This run uses the ASAP7 PDK with modified .lib files. The gates' delay, capacitance and power values were changed, so the results differ from those of the original ASAP7. The other PDK files (.lef, .gds, wire RC) are unchanged.

$ cat src/rtl/vram_scan_arbiter.sv
// Shares one single-port frame-buffer BRAM between up-scaled scan-out reads and draw-engine writes.
// Pixel data is 2 cycles behind hen/ven; a write waits at most 1 cycle (read slots only), never stalls in blanking.
module vram_scan_arbiter #(
   parameter int H_ACT       = 800,
   parameter int V_ACT       = 600,
   parameter int SCALE_SHIFT = 2,
   parameter int DW          = 12,
   parameter int AW          = 15
) (
   input  logic          clk,
   input  logic          rstn,
   input  logic          hen,
   input  logic          ven,
   input  logic          hs,
   input  logic          vs,
   input  logic          wr_valid,
   output logic          wr_ready,
   input  logic [AW-1:0] wr_addr,
   input  logic [DW-1:0] wr_data,
   output logic [AW-1:0] mem_addr,
   output logic          mem_we,
   output logic [DW-1:0] mem_wdata,
   input  logic [DW-1:0] mem_rdata,
   output logic [DW-1:0] rgb,
   output logic          hs_o,
   output logic          vs_o,
   output logic          den_o,
   output logic          frame_done
);
   localparam int                     FB_W     = H_ACT >> SCALE_SHIFT;
   localparam int                     FB_H     = V_ACT >> SCALE_SHIFT;
   localparam logic [AW:0]            FB_SIZE  = (AW+1)'(FB_W * FB_H);
   localparam logic [AW-1:0]          ROW_STEP = AW'(FB_W);
   localparam logic [SCALE_SHIFT-1:0] SUB_LAST = '1;
   localparam logic [SCALE_SHIFT-1:0] SUB_ONE  = SCALE_SHIFT'(1);

   logic [10:0]            x;
   logic                   hen_d;
   logic                   ven_d;
   logic [SCALE_SHIFT-1:0] sub_y;
   logic [AW-1:0]          row_base;
   logic                   slot_d;
   logic [DW-1:0]          pix;
   logic [1:0]             hs_pipe;
   logic [1:0]             vs_pipe;
   logic [1:0]             den_pipe;

   logic                   active;
   logic                   slot;
   logic                   line_end;
   logic                   in_range;
   logic [AW-1:0]          rd_addr;

   always_comb begin
      active   = hen & ven;
      slot     = active & (x[SCALE_SHIFT-1:0] == '0);
      line_end = hen_d & ~hen & ven;
      rd_addr  = row_base + AW'(x >> SCALE_SHIFT);
      in_range = {1'b0, wr_addr} < FB_SIZE;
   end

   // Out-of-range writes still handshake; only the BRAM strobe is suppressed.
   assign wr_ready   = ~slot;
   assign mem_addr   = (slot & rstn) ? rd_addr : wr_addr;
   assign mem_we     = rstn & ~slot & wr_valid & in_range;
   assign mem_wdata  = wr_data;

   assign rgb        = den_o ? pix : '0;
   assign hs_o       = hs_pipe[1];
   assign vs_o       = vs_pipe[1];
   assign den_o      = den_pipe[1];
   assign frame_done = rstn & ven_d & ~ven;

   always_ff @(posedge clk) begin
      if (!rstn) begin
         x        <= '0;
         hen_d    <= 1'b0;
         ven_d    <= 1'b0;
         sub_y    <= '0;
         row_base <= '0;
         slot_d   <= 1'b0;
         pix      <= '0;
         hs_pipe  <= '0;
         vs_pipe  <= '0;
         den_pipe <= '0;
      end else begin
         hen_d <= hen;
         ven_d <= ven;
         x     <= active ? x + 11'd1 : 11'd0;

         // Vertical blanking overrides a coincident line end so each frame restarts at row 0.
         if (!ven) begin
            sub_y    <= '0;
            row_base <= '0;
         end else if (line_end) begin
            sub_y <= sub_y + SUB_ONE;
            if (sub_y == SUB_LAST) begin
               row_base <= row_base + ROW_STEP;
            end
         end

         slot_d <= slot;
         if (slot_d) begin
            pix <= mem_rdata;
         end

         hs_pipe  <= {hs_pipe[0], hs};
         vs_pipe  <= {vs_pipe[0], vs};
         den_pipe <= {den_pipe[0], active};
      end
   end

endmodule

$ cat config.mk
export PLATFORM = asap7
export DESIGN_NAME = vram_scan_arbiter
export DESIGN_NICKNAME = d
export VERILOG_FILES = /design/src/rtl/vram_scan_arbiter.sv
export SDC_FILE = /design/constraint.sdc
export NUM_CORES = 1
export LEC_CHECK = 0
export BUFFER_PORTS_ARGS = -buffer_cell BUFx2_ASAP7_75t_R
export CELL_PAD_IN_SITES_DETAIL_PLACEMENT = 0
export CELL_PAD_IN_SITES_GLOBAL_PLACEMENT = 1
export CORE_ASPECT_RATIO = 1.25
export CORE_MARGIN = 1.5
export CORE_UTILIZATION = 40
export CORNER = WC
export DETAILED_ROUTE_END_ITERATION = 6
export GPL_TIMING_DRIVEN = 1
export PLACE_DENSITY = 0.85
export SLEW_MARGIN = 20
export SYNTH_ARGS = -nofsm -noshare
export SYNTH_HDL_FRONTEND = slang
export SYNTH_SLANG_ARGS = --single-unit
export WC_NLDM_LIB_FILES = /design/modified/asap7sc7p5t_AO_RVT_SS_nldm_211120.lib /design/modified/asap7sc7p5t_INVBUF_RVT_SS_nldm_220122.lib /design/modified/asap7sc7p5t_OA_RVT_SS_nldm_211120.lib /design/modified/asap7sc7p5t_SIMPLE_RVT_SS_nldm_211120.lib /design/modified/asap7sc7p5t_SEQ_RVT_SS_nldm_220123.lib
$ cat constraint.sdc
# times in ps, capacitances in fF
create_clock -name clk -period 551 [get_ports clk]
set_input_delay 82.65 -clock clk [delete_from_list [all_inputs] [get_ports clk]]
set_output_delay 82.65 -clock clk [all_outputs]
set_load 2 [all_outputs]
$ cat asap7_excerpts/config.mk
# From asap7/config.mk (excerpt)
# A value set with ?= is a default, which the design's own settings replace.
export DONT_USE_CELLS          = *x1p*_ASAP7* *xp*_ASAP7*
export DONT_USE_CELLS          += SDF* ICG*
export MIN_ROUTING_LAYER       ?= M2
export MIN_CLK_ROUTING_LAYER   ?= M4
export MAX_ROUTING_LAYER       ?= M7
$ cat asap7_excerpts/tech.lef
# From asap7/lef/asap7_tech_1x_201209.lef (excerpt)
LAYER M2
  TYPE ROUTING ;
  DIRECTION HORIZONTAL ;
  WIDTH 0.018 ;
  PITCH 0.045 0.036 ;
END M2
LAYER M3
  TYPE ROUTING ;
  DIRECTION VERTICAL ;
  PITCH 0.036 ;
  WIDTH 0.018 ;
END M3
LAYER M4
  TYPE ROUTING ;
  DIRECTION HORIZONTAL ;
  PITCH 0.048 ;
  WIDTH 0.024 ;
END M4
LAYER M5
  TYPE ROUTING ;
  DIRECTION VERTICAL ;
  PITCH 0.048 ;
  WIDTH 0.024 ;
END M5
LAYER M6
  TYPE ROUTING ;
  DIRECTION HORIZONTAL ;
  PITCH 0.064 ;
  WIDTH 0.032 ;
END M6
LAYER M7
  TYPE ROUTING ;
  DIRECTION VERTICAL ;
  PITCH 0.064 ;
  WIDTH 0.032 ;
  TYPE ROUTING ;
  DIRECTION VERTICAL ;
END M7
# From asap7/lef/asap7sc7p5t_28_R_1x_220121a.lef (excerpt)
SITE asap7sc7p5t
  CLASS CORE ;
  SIZE 0.054 BY 0.270 ;
END asap7sc7p5t
$ cat asap7_excerpts/setRC.tcl
# From asap7/setRC.tcl (excerpt)
# kohm/um and fF/um, for estimates until the routed wires are extracted.
set_layer_rc -layer M2 -resistance 4.62311E-02 -capacitance 1.84542E-01
set_layer_rc -layer M3 -resistance 3.63251E-02 -capacitance 1.53955E-01
set_layer_rc -layer M4 -resistance 2.03083E-02 -capacitance 1.89434E-01
set_layer_rc -layer M5 -resistance 1.93005E-02 -capacitance 1.71593E-01
set_layer_rc -layer M6 -resistance 1.18619E-02 -capacitance 1.76146E-01
set_layer_rc -layer M7 -resistance 1.25311E-02 -capacitance 1.47030E-01
set_wire_rc -signal -resistance 3.23151E-02 -capacitance 1.73323E-01
set_wire_rc -clock -resistance 5.13971E-02 -capacitance 1.44549E-01
$ cat asap7_excerpts/modified/cells.lib
/* modified .lib: these are not the original PDK's values */
/* Excerpt of the modified library that the flow read. It holds, for a selection of cell families,
   the type with the most total area after synthesis of the first run. It also covers part of the
   worst setup path after synthesis of the first run. Some of that path's arcs have their delay
   table, with only the index points near the path's slews and loads. Of an arc's conditions, only
   those that set its delay on the path are kept. Further tables are examples, with their first few
   index points only. All files have the units and conditions of the first. Everything else is left
   out. */
/* /design/modified/asap7sc7p5t_AO_RVT_SS_nldm_211120.lib (modified) */
library (asap7sc7p5t_AO_RVT_SS_nldm_211120) {
  delay_model : table_lookup;
  capacitive_load_unit (1,ff);
  leakage_power_unit : "1pW";
  time_unit : "1ps";
  voltage_unit : "1V";
  nom_voltage : 0.63;
  lu_table_template (delay_template_7x7_x1) {
    variable_1 : input_net_transition;
    variable_2 : total_output_net_capacitance;
  }
  cell (AO21x1_ASAP7_75t_R) {
    area : 0.08748;
    leakage_power () {
      value : 2281.67;
    }
    pin (Y) {
      direction : output;
      function : "(A1 * A2) + (B)";
      timing () {
        related_pin : "A2";
        timing_sense : positive_unate;
        timing_type : combinational;
        cell_rise (delay_template_7x7_x1) {
          index_1 ("5, 10, 20");
          index_2 ("1.44, 2.88, 5.76");
          values ( \
            "36.5282, 48.3529, 71.2153", \
            "38.3357, 50.1669, 73.046", \
            "42.3516, 54.2045, 77.0041" \
          );
        }
      }
    }
    pin (A1) {
      direction : input;
      capacitance : 0.612262;
    }
    pin (A2) {
      direction : input;
      capacitance : 0.62862;
    }
    pin (B) {
      direction : input;
      capacitance : 0.629678;
    }
  }
}
/* /design/modified/asap7sc7p5t_INVBUF_RVT_SS_nldm_220122.lib (modified) */
library (asap7sc7p5t_INVBUF_RVT_SS_nldm_211120) {
  lu_table_template (delay_template_7x7_x1) {
    variable_1 : input_net_transition;
    variable_2 : total_output_net_capacitance;
  }
  cell (BUFx2_ASAP7_75t_R) {
    area : 0.0729;
    leakage_power () {
      value : 3507.77;
    }
    pin (Y) {
      direction : output;
      function : "A";
    }
    pin (A) {
      direction : input;
      capacitance : 0.64832;
    }
  }
  cell (BUFx6f_ASAP7_75t_R) {
    area : 0.1458;
    pin (Y) {
      direction : output;
      function : "A";
      timing () {
        related_pin : "A";
        timing_sense : positive_unate;
        timing_type : combinational;
        cell_fall (delay_template_7x7_x1) {
          index_1 ("40, 80");
          index_2 ("5.76, 11.52");
          values ( \
            "51.607, 59.0201", \
            "65.3193, 73.1747" \
          );
        }
      }
    }
    pin (A) {
      direction : input;
      capacitance : 1.43263;
    }
  }
  cell (INVx1_ASAP7_75t_R) {
    area : 0.04374;
    leakage_power () {
      value : 1386.03;
    }
    pin (Y) {
      direction : output;
      function : "!A";
      timing () {
        related_pin : "A";
        timing_sense : negative_unate;
        timing_type : combinational;
        cell_rise (delay_template_7x7_x1) {
          index_1 ("5, 10");
          index_2 ("0.72, 1.44, 2.88");
          values ( \
            "10.2341, 15.062, 24.5951", \
            "12.0567, 16.9179, 26.4618" \
          );
        }
      }
    }
    pin (A) {
      direction : input;
      capacitance : 0.584554;
    }
  }
}
/* /design/modified/asap7sc7p5t_OA_RVT_SS_nldm_211120.lib (modified) */
library (asap7sc7p5t_OA_RVT_SS_nldm_211120) {
  lu_table_template (delay_template_7x7_x1) {
    variable_1 : input_net_transition;
    variable_2 : total_output_net_capacitance;
  }
  cell (OA211x2_ASAP7_75t_R) {
    area : 0.11664;
    leakage_power () {
      value : 3546.66;
    }
    pin (Y) {
      direction : output;
      function : "(A1 * B * C) + (A2 * B * C)";
    }
    pin (A1) {
      direction : input;
      capacitance : 0.484194;
    }
    pin (A2) {
      direction : input;
      capacitance : 0.515101;
    }
    pin (B) {
      direction : input;
      capacitance : 0.390488;
    }
    pin (C) {
      direction : input;
      capacitance : 0.401417;
    }
  }
  cell (OA221x2_ASAP7_75t_R) {
    area : 0.23328;
    pin (Y) {
      direction : output;
      function : "(A1 * B1 * C) + (A1 * B2 * C) + (A2 * B1 * C) + (A2 * B2 * C)";
      timing () {
        related_pin : "B2";
        timing_sense : positive_unate;
        timing_type : combinational;
        when : "(A1 * !A2 * !B1 * C)";
        cell_fall (delay_template_7x7_x1) {
          index_1 ("20, 40, 80");
          index_2 ("1.44, 2.88");
          values ( \
            "43.5794, 48.6023", \
            "48.6548, 53.675", \
            "58.8555, 63.9107" \
          );
        }
      }
    }
    pin (A1) {
      direction : input;
      capacitance : 0.859634;
    }
    pin (A2) {
      direction : input;
      capacitance : 0.923087;
    }
    pin (B1) {
      direction : input;
      capacitance : 0.840046;
    }
    pin (B2) {
      direction : input;
      capacitance : 0.906461;
    }
    pin (C) {
      direction : input;
      capacitance : 0.898128;
    }
  }
}
/* /design/modified/asap7sc7p5t_SIMPLE_RVT_SS_nldm_211120.lib (modified) */
library (asap7sc7p5t_SIMPLE_RVT_SS_nldm_211120) {
  lu_table_template (delay_template_7x7_x1) {
    variable_1 : input_net_transition;
    variable_2 : total_output_net_capacitance;
  }
  power_lut_template (power_template_7x7_x1) {
    variable_1 : input_transition_time;
    variable_2 : total_output_net_capacitance;
  }
  cell (AND3x1_ASAP7_75t_R) {
    area : 0.08748;
    leakage_power () {
      value : 1673.66;
    }
    pin (Y) {
      direction : output;
      function : "(A * B * C)";
      timing () {
        related_pin : "A";
        timing_sense : positive_unate;
        timing_type : combinational;
        cell_rise (delay_template_7x7_x1) {
          index_1 ("5, 10, 20");
          index_2 ("0.72, 1.44, 2.88");
          values ( \
            "23.9486, 28.3052, 35.8633", \
            "24.8526, 29.1835, 36.7632", \
            "26.9248, 31.2684, 38.8427" \
          );
        }
      }
      internal_power () {
        related_pin : "C";
        rise_power (power_template_7x7_x1) {
          index_1 ("5, 10");
          index_2 ("0.72, 1.44, 2.88");
          values ( \
            "0.0508857, 0.0527767, 0.054721", \
            "0.0496713, 0.0515203, 0.0534626" \
          );
        }
      }
    }
    pin (A) {
      direction : input;
      capacitance : 0.630968;
    }
    pin (B) {
      direction : input;
      capacitance : 0.587803;
    }
    pin (C) {
      direction : input;
      capacitance : 0.586894;
    }
  }
  cell (MAJx2_ASAP7_75t_R) {
    area : 0.13122;
    leakage_power () {
      value : 3444.03;
    }
    pin (Y) {
      direction : output;
      function : "(A * B) + (A * C) + (B * C)";
      timing () {
        related_pin : "C";
        timing_sense : positive_unate;
        timing_type : combinational;
        when : "(!A * B)";
        cell_fall (delay_template_7x7_x1) {
          index_1 ("20, 40, 80");
          index_2 ("1.44, 2.88");
          values ( \
            "46.9466, 52.5511", \
            "52.4396, 58.0341", \
            "61.4992, 67.2821" \
          );
        }
      }
    }
    pin (A) {
      direction : input;
      capacitance : 0.611468;
    }
    pin (B) {
      direction : input;
      capacitance : 1.15085;
    }
    pin (C) {
      direction : input;
      capacitance : 0.970883;
    }
  }
  cell (NAND2x1_ASAP7_75t_R) {
    area : 0.08748;
    leakage_power () {
      value : 1030.1;
    }
    pin (Y) {
      direction : output;
      function : "(!A) + (!B)";
      timing () {
        related_pin : "A";
        timing_sense : negative_unate;
        timing_type : combinational;
        cell_rise (delay_template_7x7_x1) {
          index_1 ("5, 10");
          index_2 ("0.72, 1.44");
          values ( \
            "18.5683, 24.4561", \
            "20.6079, 26.5462" \
          );
        }
      }
      internal_power () {
        related_pin : "B";
        rise_power (power_template_7x7_x1) {
          index_1 ("5, 10");
          index_2 ("0.72, 1.44, 2.88");
          values ( \
            "0.119222, 0.122951, 0.125664", \
            "0.114326, 0.118995, 0.122229" \
          );
        }
      }
    }
    pin (A) {
      direction : input;
      capacitance : 0.860156;
    }
    pin (B) {
      direction : input;
      capacitance : 0.859733;
    }
  }
  cell (NOR2x1_ASAP7_75t_R) {
    area : 0.08748;
    leakage_power () {
      value : 2204.62;
    }
    pin (Y) {
      direction : output;
      function : "(!A * !B)";
      timing () {
        related_pin : "B";
        timing_sense : negative_unate;
        timing_type : combinational;
        cell_rise (delay_template_7x7_x1) {
          index_1 ("20, 40");
          index_2 ("0.72, 1.44, 2.88");
          values ( \
            "21.9634, 28.2586, 40.7261", \
            "27.256, 35.7263, 49.1572" \
          );
        }
      }
    }
    pin (A) {
      direction : input;
      capacitance : 0.968411;
    }
    pin (B) {
      direction : input;
      capacitance : 0.984324;
    }
  }
  cell (OR3x1_ASAP7_75t_R) {
    area : 0.08748;
    leakage_power () {
      value : 1646.38;
    }
    pin (Y) {
      direction : output;
      function : "(A) + (B) + (C)";
      timing () {
        related_pin : "B";
        timing_sense : positive_unate;
        timing_type : combinational;
        cell_fall (delay_template_7x7_x1) {
          index_1 ("10, 20");
          index_2 ("0.72, 1.44");
          values ( \
            "37.8603, 42.6578", \
            "39.6889, 44.4913" \
          );
        }
      }
    }
    pin (A) {
      direction : input;
      capacitance : 0.565654;
    }
    pin (B) {
      direction : input;
      capacitance : 0.52623;
    }
    pin (C) {
      direction : input;
      capacitance : 0.526767;
    }
  }
  cell (XNOR2x2_ASAP7_75t_R) {
    area : 0.16038;
    leakage_power () {
      value : 3017.56;
    }
    pin (Y) {
      direction : output;
      function : "(A * B) + (!A * !B)";
    }
    pin (A) {
      direction : input;
      capacitance : 1.21796;
    }
    pin (B) {
      direction : input;
      capacitance : 1.15937;
    }
  }
  cell (XOR2x2_ASAP7_75t_R) {
    area : 0.16038;
    pin (Y) {
      direction : output;
      function : "(A * !B) + (!A * B)";
      timing () {
        related_pin : "B";
        timing_sense : negative_unate;
        timing_type : combinational;
        when : "A";
        cell_rise (delay_template_7x7_x1) {
          index_1 ("20, 40");
          index_2 ("1.44, 2.88");
          values ( \
            "43.6992, 48.6053", \
            "49.1453, 54.0379" \
          );
        }
      }
    }
    pin (A) {
      direction : input;
      capacitance : 1.14379;
    }
    pin (B) {
      direction : input;
      capacitance : 1.21656;
    }
  }
}
/* /design/modified/asap7sc7p5t_SEQ_RVT_SS_nldm_220123.lib (modified) */
library (asap7sc7p5t_SEQ_RVT_SS_nldm_220123) {
  lu_table_template (delay_template_7x7) {
    variable_1 : input_net_transition;
    variable_2 : total_output_net_capacitance;
  }
  power_lut_template (passive_power_template_7x1) {
    variable_1 : input_transition_time;
  }
  cell (DFFHQNx1_ASAP7_75t_R) {
    area : 0.2916;
    leakage_power () {
      value : 3179.72;
    }
    pin (QN) {
      direction : output;
      function : "IQN";
      timing () {
        related_pin : "CLK";
        timing_sense : non_unate;
        timing_type : rising_edge;
        cell_fall (delay_template_7x7) {
          index_1 ("5, 10, 20");
          index_2 ("0.72, 1.44, 2.88");
          values ( \
            "69.6327, 78.024, 91.2327", \
            "71.4638, 79.8507, 93.0726", \
            "75.1188, 83.5057, 96.718" \
          );
        }
      }
    }
    pin (CLK) {
      direction : input;
      capacitance : 0.61636;
      internal_power () {
        when : "(!D * !QN)";
        fall_power (passive_power_template_7x1) {
          index_1 ("5, 10");
          values ( \
            "0.446789, 0.444707" \
          );
        }
      }
    }
    pin (D) {
      direction : input;
      capacitance : 0.724122;
    }
    ff (IQN,IQNN) {
      clocked_on : "CLK";
      next_state : "!D";
    }
  }
}
Results with the modified .lib:
* Yosys cells after proc, flatten, opt, wreduce, memory -nomap -nowiden
Index checks and enable logic that the tools add are counted.
** Cells by class
- Add/sub/neg operators :: 4
- Order comparisons :: 1
- Equality and inequality tests :: 1
- Muxes and demuxes :: 2
- Bitwise operators :: 13
- Reduce and logical (&&, ||, !) cells :: 4
** Operators by type and width (number)
- 15-bit by 8-bit adder with 15-bit output (second input constant) :: 1
- 15-bit by 9-bit adder with 15-bit output :: 1
- 15-bit < comparator (second input constant) :: 1
- 15-bit 2-to-1 mux :: 1
- 12-bit 2-to-1 mux :: 1
- 11-bit by 1-bit adder with 11-bit output (second input constant) :: 1
- 1-bit bitwise AND :: 10
- 2-bit AND reduction :: 3
- 1-bit NOT :: 3
- 2-bit by 1-bit adder with 2-bit output (second input constant) :: 1
- 2-bit equality test (second input constant) :: 1
- 2-bit zero test :: 1
** Word-level totals
- Flip-flop bits (word level) :: 49
- Input bits :: 46
- Output and inout bits :: 45
- Word-level logic and storage cells :: 35

* Depth between registers and ports, before layout
Gate-level depths: netlist of the first run.
- Depth after elaboration :: 6
- Depth in mapped cells :: 8
- Depth with buffers taken out :: 7

* Worst setup path after synthesis of the first run
OpenSTA, ideal clock, no wires.
- Path kind :: register to output
- Start :: reg row_base[3]
- End :: out mem_addr[13]
- Arrival time :: 438.9 ps
- Data required time :: 468.4 ps
- Path slack :: 29.5 ps
- Cell stages (with the launch flop) :: 9
- Path buffers :: 1
- Path through :: DFFHQNx1 > BUFx6f > NOR2x1 > FAx1 > MAJx2 > OA221x2 > OR3x1 > XOR2x2 > AO21x1
** Between the ends
- Cells in the longest elaborated chain, start to end :: 2
** RTL lines
- start: declaration :: RTL line 41 : logic [AW-1:0] row_base;
- start signal: assignment :: RTL line 98 : row_base <= row_base + ROW_STEP;
- 15-bit by 9-bit adder with 15-bit output :: RTL line 58 : rd_addr = row_base + AW'(x >> SCALE_SHIFT);
- 15-bit 2-to-1 mux :: RTL line 64 : assign mem_addr = (slot & rstn) ? rd_addr : wr_addr;
- end: declaration :: RTL line 20 : output logic [AW-1:0] mem_addr,
Every way passes these cells.

* Final worst setup path of the first run
Ends and elaborated chain as after synthesis.

* Cells and area after synthesis of the first run, for the excerpt's cell types
** Instances and area
- DFFHQNx1 :: number 46, area of all instances 13.414 µm²
- AND3x1 :: number 27, area of all instances 2.362 µm²
- NAND2x1 :: number 24, area of all instances 2.100 µm²
- OA211x2 :: number 15, area of all instances 1.750 µm²
- BUFx2 :: number 22, area of all instances 1.604 µm²
- XNOR2x2 :: number 10, area of all instances 1.604 µm²
- NOR2x1 :: number 17, area of all instances 1.487 µm²
- OR3x1 :: number 17, area of all instances 1.487 µm²
- AO21x1 :: number 15, area of all instances 1.312 µm²
- XOR2x2 :: number 8, area of all instances 1.283 µm²
- INVx1 :: number 16, area of all instances 0.700 µm²
- MAJx2 :: number 3, area of all instances 0.394 µm²
- BUFx6f :: number 2, area of all instances 0.292 µm²
- OA221x2 :: number 1, area of all instances 0.233 µm²
- types not in the excerpt (19) :: number 76, area of all instances 8.442 µm²
- all cells :: number 299, area of all instances 38.462 µm²

* Worst setup path after synthesis of the first run, arc by arc
OpenSTA, ideal clock, no wires.
** Launch
- Path kind :: register to output
- Clock arrival at the launching flip-flop :: 0.0 ps
** Arc by arc
- DFFHQNx1 :: pins CLK->QN, edges rise->fall, input slew 0.0 ps, fanout 1, load capacitance 1.43 fF, cell delay 76.1 ps, output arrival 76.1 ps
- BUFx6f :: pins A->Y, edges fall->fall, input slew 40.4 ps, fanout 7, load capacitance 6.16 fF, cell delay 52.3 ps, output arrival 128.4 ps
- NOR2x1 :: pins B->Y, edges fall->rise, input slew 24.1 ps, fanout 1, load capacitance 1.53 fF, cell delay 30.6 ps, output arrival 158.9 ps
- FAx1 :: pins CI->CON, edges rise->fall, input slew 50.9 ps, fanout 2, load capacitance 2.17 fF, cell delay 49.7 ps, output arrival 208.7 ps
- MAJx2 :: pins C->Y, edges fall->fall, input slew 65.0 ps, fanout 2, load capacitance 1.86 fF, cell delay 59.8 ps, output arrival 268.5 ps
- OA221x2 :: pins B2->Y, edges fall->fall, input slew 23.9 ps, fanout 2, load capacitance 1.01 fF, cell delay 43.1 ps, output arrival 311.5 ps
- OR3x1 :: pins B->Y, edges fall->fall, input slew 16.4 ps, fanout 1, load capacitance 1.21 fF, cell delay 42.3 ps, output arrival 353.8 ps
- XOR2x2 :: pins B->Y, edges fall->rise, input slew 20.7 ps, fanout 1, load capacitance 0.63 fF, cell delay 41.1 ps, output arrival 394.9 ps
- AO21x1 :: pins A2->Y, edges rise->rise, input slew 12.4 ps, fanout 1, load capacitance 2.00 fF, cell delay 43.9 ps, output arrival 438.9 ps
** End of the path
- Arrival time :: 438.9 ps
- Data required time :: 468.4 ps
- Path slack :: 29.5 ps

Results with the modified .lib:
==> results.toml, run 1 <==
[outcome]
status = "finished with violations"
violations = "negative setup slack"

[clock_tree]
cts_buffer_depth = 2
htreeDepth = 2
clock-sinks = 46
path_clk_slew_ps = 62
cts_buffers = 5
cts_tree = "done"
clkLatencyLatePin_ps = 120
cts_root_buf = "BUFx4"

[global_route]
grt_usage = 0.05779
grt_pass1_vias = 2841
grt_pass1_wl_um = 1253
grt-ovfl-total = 0
grt_max_degree = 25

[route]
wirelength_um = 770
via_per_inst = 6.174
routedWlPerCell_um = 1.631
drc = 0
vias = 2914
drt_iter0_markers = 59
antenna_left = 0
first_pass_iters = 2

[timing]
layout_setup_ws_ps = -100.4
timing.hold.ws_ps = 15.42
fin_crit_sh = 1.182
tightestPinTransition_ps = 212.4
slew_viol_final = 0
finalHoldViolCount = 0
rsz0062_at_grt = "true"
fin_worst_skew_ps = 8.346
setup_viol = 14
fmax_mhz = 1535
min_period_ps = 651.4
timing.slew.headroom = 0.3363

[critical_path]
critPathTopFamily = "adder cells"
path_buf_inv = 1
startpoint = "row_base[3]"
reg2reg_from = "x[1]"
criticalPathCategory = "flip-flop to primary output"
required_ps = 468
crit_path_end_kind = "primary output"
critical_path.max_stage_delay_ps = 99
worstPathArrival_ps = 569
start_kind = "flip-flop"
cp_max_fo = 2
slowest_stage = "DFFHQNx1"
crit_chain = "NOR2x1, FAx1, MAJx2, OA221x2, OR3x1, XOR2x2, AO21x1, BUFx3"

[flow_run]
cap_violations = 0

[synth]
synth_xor_area_frac = 0.07506
synthCells = 299
synth.cell_area_sq_um = 38.46
synth_async_sr_flop_share = 0
yosysTopAreaCell = "DFFHQNx1"
synthTopCellsByCount = "46 x DFFHQNx1, 27 x AND3x1, 25 x AND2x2"
synthSimpleGateAreaFrac = 0.3211
synth_compound_area_frac = 0.1676
synth_area_per_cell_sq_um = 0.1286
syn_nets = 346
ys_ff_latch = 46
ys_top_cells_by_area = "DFFHQNx1 35%, AND3x1 6.1%, AND2x2 5.7%"
ys.flop_type = "DFFHQNx1"
synthDistinctLibCells = 33
synth_warnings = 1
synth_comb_area_leader = "simple AND/OR/NAND/NOR gates"
synth.top_cell.area_share = 0.3487
ys_seq_area_frac = 0.3487
yosysMostFrequentCell = "DFFHQNx1"
synth_adder_area_share = 0.01554

[power_and_ir_drop]
p_per_area_nw_per_um2 = 2982
ir_drop_mv = 1.319
power.total_w = 0.0001450
leakage_nw = 883.3

[finish]
final_area_sq_um = 48.61
fillers = 497
drive_above_1_share = 0.5255
final_nets = 438
syn2layout_area_growth_pct = 26.38
antenna_cells = 0
fin_cells = 472

[hold_path]
hp-start = "ven"
hp-class = "input port to flip-flop"

[placement]
io_buffers = 66
post-place-ws_ps = 10.65
dp.cells = 438
placed_area_sq_um = 44.99
globalplace.congestion = 0.5348
hpwl_um = 598.6

[die]
io_pins = 91
die_y_um = 13.96
start_util = 0.4071
die_area_sq_um = 164.3
core_sq_um = 94.48
row_count = 40
die_w_um = 11.77
cell type report:
class,count,area [sq um],share of cell area
Multi-Input combinational cell,211,22.51,0.4631
Sequential cell,46,13.43,0.2762
Timing Repair Buffer,111,8.661,0.1782
Tap cell,80,2.333,0.04799
Inverter,16,0.7290,0.01500
Clock buffer,5,0.5103,0.01050
Clock inverter,3,0.4374,0.008998
where the power goes:
group / total [W] / internal [W] / switching (W)
sequential: 0.0000801 / 0.0000786 / 0.00000135
combinational: 0.0000201 / 0.0000100 / 0.00000939
clock: 0.0000447 / 0.0000129 / 0.0000318
total: 0.000145 / 0.000102 / 0.0000425
worst paths after layout:
path | endpoint | slack [ps] | depth (start not counted)
hold reg to reg | den_pipe[1] | 74 | 2
setup reg to reg | x[10] | 36 | 8
hold / removal | ven_d | 15 | 2
setup / recovery | mem_addr[13] | -100 | 8
worst register-to-register path, stage delays in order, from the launching register on:
cell	delay, ps
DFFHQNx1	93
BUFx2	48
BUFx2	38
BUFx2	50
OR5x1	76
OR3x1	60
OR4x1	64
XOR2x2	44
AND2x2	21
repair_timing:
| item | 4_1_cts | 5_1_grt |
|---|---|---|
| resized for setup | 26 | 6 |
| cloned | 1 | 0 |
| setup buffers | 8 | 4 |
| endpoints found under the hold margin | 16 | 0 |
| hold buffers | 15 | 0 |
| setup endpoints to repair | 14 | 15 |
| pin swaps | 20 | 4 |
placed cells by master (no fill, tap or decap), types with 8 or more instances in the layout:
| cell | instances |
|---|---|
| BUFx2 | 88 |
| DFFHQNx1 | 45 |
| AND3x1 | 27 |
| AND2x2 | 25 |
| NAND2x1 | 23 |
| BUFx3 | 19 |
| OR3x1 | 17 |
| INVx1 | 15 |
| AO21x1 | 15 |
| OA211x2 | 15 |
| NOR2x1 | 14 |
| XNOR2x2 | 10 |
| OR2x2 | 9 |
| XOR2x2 | 8 |
through the flow:
step	util	setup TNS, ps
6_report	0.5145	-882.4
5_1_grt	0.5145	-1164
4_1_cts	0.5116	-888.6
3_5_place_dp	0.4762	0
3_3_place_gp	0.4762	0
2_1_floorplan	-	0
per-layer routing:
layer | wire length, um | GRT usage
M2 | 268 | 0.1078
M6 | 0 | 0.0007689
M4 | 48 | 0.01399
M7 | 0 | 0
M5 | 57 | 0.02976
M3 | 395 | 0.1277
flip-flops by register name (all words and copies together) (netlist names):
signal and flops:
slot_d 1, den_pipe 2, ven_d 1, row_base 12, hen_d 1, x 11
hs_pipe 2, sub_y 2, pix 12, vs_pipe 2
kinds of logic after synthesis:
group	count (synthesis)
XOR/XNOR	18
AO/OA/AOI/OAI	55
adder cells (fa/ha/maj)	4
flip-flops	46
AND/OR/NAND/NOR	134
buffers and inverters	42
Power figures use the tool's default switching activity.
==> run 2, diff against run 1 <==
==> constraint.sdc (replaced) <==
# times in ps, capacitances in fF
create_clock -name clk -period 551 [get_ports clk]
set_input_delay 137.75 -clock clk [delete_from_list [all_inputs] [get_ports clk]]
set_output_delay 137.75 -clock clk [all_outputs]
set_load 2 [all_outputs]
Results with the modified .lib:
==> run 2 against run 1 <==
The run still ends with negative setup slack unresolved. Clock-buffer cell count is the same. Via count shrank 0.89%. Non-clock buffer count decreased by 2. First-iteration DRC count up 14%. Global-route usage is 0.15 points higher. Final cell count decreased by 0.42%. Die area stayed put. Fmax shrank 10%. Design area grew 1.5%. Largest cell class unchanged.
==> results.toml, run 2 (synthesis gave the netlist of run 1 again) <==
[power_and_ir_drop]
p_per_area_nw_per_um2 = 3074
ir_drop_mv = 1.565
leakage_nw = 936.7
power.total_w = 0.0001517
clkPwrFrac = 0.338
intPower_w = 0.0001034
p_comb_frac = 0.134
swShare = 0.3122
switching_power_w = 0.00004737
seq_power_share = 0.528

[timing]
finalHoldViolCount = 0
slew_viol_final = 0
rsz0062_at_grt = "true"
fin_worst_skew_ps = 11.93
fmax_mhz = 1381
tightestPinTransition_ps = 191.6
timing.slew.headroom = 0.4014
setup_viol = 15
timing.hold.ws_ps = 31.07
layout_setup_ws_ps = -173.3
min_period_ps = 724.3
fin_crit_sh = 1.314

[flow_run]
cap_violations = 0

[critical_path]
required_ps = 413
crit_chain = "NOR2x2, FAx1, MAJx2, OA221x2, OR3x1, XOR2x2, AO21x1, BUFx3"
crit_path_end_kind = "primary output"
criticalPathCategory = "flip-flop to primary output"
critical_path.max_stage_delay_ps = 121
cp_max_fo = 4
worstPathArrival_ps = 587
slowest_stage = "DFFHQNx1"
start_kind = "flip-flop"

[finish]
final_nets = 436
fillers = 515
antenna_cells = 0
final_cell_mix = "78 x BUFx2, 45 x DFFHQNx1, 27 x AND3x1"
mostFrequentLayoutCell = "BUFx2"
drive_above_1_share = 0.5282
top_regs = "pix: 12 flops, row_base: 12 flops, x: 11 flops"
fin_cells = 470
syn2layout_area_growth_pct = 28.32

[route]
routedWlPerCell_um = 1.679
drc = 0
first_pass_iters = 2
drt_iter0_markers = 67
vias = 2888
antenna_left = 0
wirelength_um = 789
via_per_inst = 6.145

[global_route]
grt_usage = 0.05930
top_usage_layer = "M3"
m4_usage = 0.01325
grt_max_degree = 25
grt_pass1_vias = 2808
grt_pass1_wl_um = 1274
grt-ovfl-total = 0
m3_usage = 0.1281
m2_usage = 0.1138

[clock_tree]
cts_buffer_depth = 2
clock-sinks = 46
cts_tree = "done"
clkLatencyLatePin_ps = 127
path_clk_slew_ps = 70
cts_buffers = 5
cts_root_buf = "BUFx4"
htreeDepth = 2

[placement]
hpwl_um = 615.9
dp.cells = 452
globalplace.congestion = 0.5246
post-place-ws_ps = -60.46
io_buffers = 66

[outcome]
violations = "negative setup slack"
status = "finished with violations"

[die]
start_util = 0.4071
die_w_um = 11.77
io_pins = 91
core_sq_um = 94.48
row_count = 40
die_area_sq_um = 164.3
die_y_um = 13.96

[hold_path]
hp-class = "input port to flip-flop"
-- run 2: cell types whose count changed in the layout (fill, tap and decap cells not counted), sizes merged --
cell	before	now
BUF	116	114
-- run 2: path summary, 6_finish.rpt --
check	cells after the start	slack [ps]	end	from
worst max-delay path	8	-173	mem_addr[13]	row_base[3]
worst min-delay path	2	31	vs_pipe[0]	vs
worst max register to register	7	78	x[10]	x[1]
worst min register to register	2	74	den_pipe[1]	den_pipe[0]
-- run 2: worst max-delay path: cells and delay by family, from the launching register on --
family	cells	cell delay, ps
xor+xnor	1	42
compound gates	2	79
buf+inv	1	39
flops	1	121
simple gates	2	77
fa+ha+maj	2	102
-- run 2: power by group through the flow --
stage	registers [W]	clock network, W	logic [W]
final	0.0000802	0.0000512	0.0000203
after global placement	0.0000833	0	0.0000180
after CTS	0.0000802	0.0000522	0.0000203
after global routing	0.0000804	0.0000545	0.0000214
after detailed placement	0.0000833	0	0.0000181
after floorplan	0.0000832	0	0.0000123
-- run 2: timing repair --
action,in CTS,in global routing
resized for setup,38,6
setup buffers,3,6
gates cloned,2,0
endpoints found under the setup margin,28,16
hold buffers,0,0
pin swaps,18,1
-- run 2: per-layer routing --
| metal | share of wire | vias up | wire [um] |
|---|---|---|---|
| M7 | 0 | - | 0 |
| M6 | 0 | 0 | 0 |
| M5 | 0.079 | 4 | 62 |
| M4 | 0.061 | 73 | 48 |
| M3 | 0.51 | 137 | 402 |
| M2 | 0.35 | 1483 | 275 |
| M1 | - | 1191 | - |
-- run 2: area by class of cell --
cell class | instances | area (sq um) | share of cell area
clock inverters | 3 | 0.5686 | 0.01152
inverters | 16 | 0.7144 | 0.01448
flip-flops and latches | 46 | 13.43 | 0.2721
repair buffers | 109 | 9.098 | 0.1843
well taps | 80 | 2.333 | 0.04727
clock buffers | 5 | 0.5103 | 0.01034
multi-input cells | 211 | 22.70 | 0.4600
-- run 2: metrics by stage --
step | utilization | instance area [sq um] | TNS, ps
detailed placement | 0.4887 | 46.17 | -604.6
finish | 0.5224 | 49.35 | -1794
floorplan | - | 38.52 | -20.89
CTS | 0.5160 | 48.76 | -1930
global route | 0.5224 | 49.35 | -2134
global placement | 0.4887 | 46.17 | -552.3
==> run 3, diff against run 2 <==
ABC_CLOCK_PERIOD_IN_PS = 551   (was not set)
CORE_MARGIN = not set   (was 1.5)
MAX_ROUTING_LAYER = M5   (was not set)
Results with the modified .lib:
==> run 3 against run 2 <==
The flow still finishes with violations (negative setup slack). Sequential share of layout area increased by 0.18 points. Routed wire length shrank 3.8%. Register-to-register slack gained 18 ps. Core utilization is essentially flat. Via count down 1.1%. Setup slack worse by 6.0 ps. Worst hold slack got worse by 1.3 ps. Largest cell class unchanged.
==> results.toml, run 3 (synthesis gave the netlist of run 1 again) <==
[outcome]
status = "finished with violations"
violations = "negative setup slack"

[die]
die_y_um = 12.96
die_area_sq_um = 139.6
core_sq_um = 93.90
die_w_um = 10.77
row_count = 40
io_pins = 91
start_util = 0.4096

[clock_tree]
path_clk_slew_ps = 70
cts_buffer_depth = 2
htreeDepth = 2
cts_tree = "done"
cts_buffers = 5
cts_root_buf = "BUFx4"
clock-sinks = 46
cts_hold_buf = 0
clkLatencyLatePin_ps = 125

[power_and_ir_drop]
p_per_area_nw_per_um2 = 3083
switching_power_w = 0.00004716
intPower_w = 0.0001031
clkPwrFrac = 0.337
swShare = 0.3121
leakage_nw = 923.0
p_comb_frac = 0.133
ir_drop_mv = 1.400
seq_power_share = 0.530
power.total_w = 0.0001511

[finish]
top_regs = "pix: 12 flops, row_base: 12 flops, x: 11 flops"
antenna_cells = 0
final_cell_mix = "73 x BUFx2, 45 x DFFHQNx1, 27 x AND3x1"
finish.utilization = 0.5222
mostFrequentLayoutCell = "BUFx2"
drive_above_1_share = 0.5245
fillers = 492
syn2layout_area_growth_pct = 27.48
final_nets = 433
fin_cells = 467

[route]
drt_iter0_markers = 71
antenna_left = 0
drc = 0
routedWlPerCell_um = 1.625
wirelength_um = 759
routed-wl-m4_um = 54
top_layer = "M5"
wl_m2_um = 251
first_pass_iters = 2
dr_wl_m3_um = 393
via_per_inst = 6.118
vias = 2857

[timing]
rsz0062_at_grt = "true"
fmax_mhz = 1369
setup_viol = 15
timing.hold.ws_ps = 29.73
fin_worst_skew_ps = 10.30
slew_viol_final = 0
fin_crit_sh = 1.325
tightestPinTransition_ps = 193.0
min_period_ps = 730.3
layout_setup_ws_ps = -179.3
timing.slew.headroom = 0.3969
finalHoldViolCount = 0

[global_route]
grt_pass1_vias = 2753
grt-ovfl-total = 0
grt_pass1_wl_um = 1204
grt_usage = 0.08720
grt_max_degree = 25

[critical_path]
critPathTopFamily = "flip-flops"
slowest_stage = "DFFHQNx1"
cp_max_fo = 4
r2r_cells = 6
start_kind = "flip-flop"
path_buf_inv = 1
critical_path_cell_count = 8
worstPathArrival_ps = 593
crit_path_end_kind = "primary output"
required_ps = 413
criticalPathCategory = "flip-flop to primary output"
critical_path.max_stage_delay_ps = 121
crit_chain = "NOR2x2, FAx1, MAJx2, OA221x2, OR3x1, XOR2x2, AO21x1, BUFx3"

[flow_run]
cap_violations = 0

[placement]
globalplace.congestion = 0.5853
hpwl_um = 595.7
io_buffers = 66
dp.cells = 452

[hold_path]
hold_depth = 2
hp-class = "input port to flip-flop"
-- run 3: per-stage QoR --
step	area [sq um]	TNS, ps	setup WS, ps
finish	49.03	-1899	-179.3
global route	49.03	-2200	-200.9
CTS	48.70	-1954	-185.9
detailed placement	46.17	-576.2	-68.94
global placement	46.17	-545.9	-65.74
floorplan	38.52	-20.89	-18.13
-- run 3: final cells by class --
| cell class | instances | area [sq um] | area share |
|---|---|---|---|
| Clock buffer | 5 | 0.5103 | 0.01041 |
| Clock inverter | 3 | 0.5540 | 0.01130 |
| Inverter | 16 | 0.7144 | 0.01457 |
| Multi-Input combinational cell | 211 | 22.76 | 0.4642 |
| Sequential cell | 46 | 13.43 | 0.2739 |
| Tap cell | 80 | 2.333 | 0.04758 |
| Timing Repair Buffer | 106 | 8.733 | 0.1781 |
-- run 3: worst paths after layout --
kind                from      endpoint  slack (ps)
max          row_base[3]  mem_addr[13]        -179
min                   vs    vs_pipe[0]          30
max reg2reg         x[1]         x[10]          96
min reg2reg  den_pipe[0]   den_pipe[1]          72
-- run 3: worst register-to-register path, stage by stage, from the launching register on --
cell      delay, ps
DFFHQNx1        102
BUFx2            63
OR5x1            78
OR3x1            61
OR4x1            65
XOR2x2           45
AND2x2           20
-- run 3: power by group through the flow --
stage                     registers (W)  clock network [W]   logic, W
final                         0.0000802          0.0000509  0.0000201
after global routing          0.0000803          0.0000539  0.0000211
after CTS                     0.0000802          0.0000515  0.0000201
after detailed placement      0.0000833                  0  0.0000179
after global placement        0.0000833                  0  0.0000178
after floorplan               0.0000832                  0  0.0000123
-- run 3: routing by layer --
metal / vias up / GRT usage
M4: 75 / 0.02314
M1: 1185 / -
M2: 1491 / 0.1175
M7: - / -
M6: 0 / -
M5: 0 / 0.03473
M3: 106 / 0.1491
-- run 3: timing repair --
| item | in CTS | in global routing |
|---|---|---|
| gates resized for setup | 41 | 5 |
| setup buffers | 3 | 3 |
| pin swaps | 13 | 3 |
| setup endpoints to repair | 28 | 16 |
| cloned | 2 | 0 |
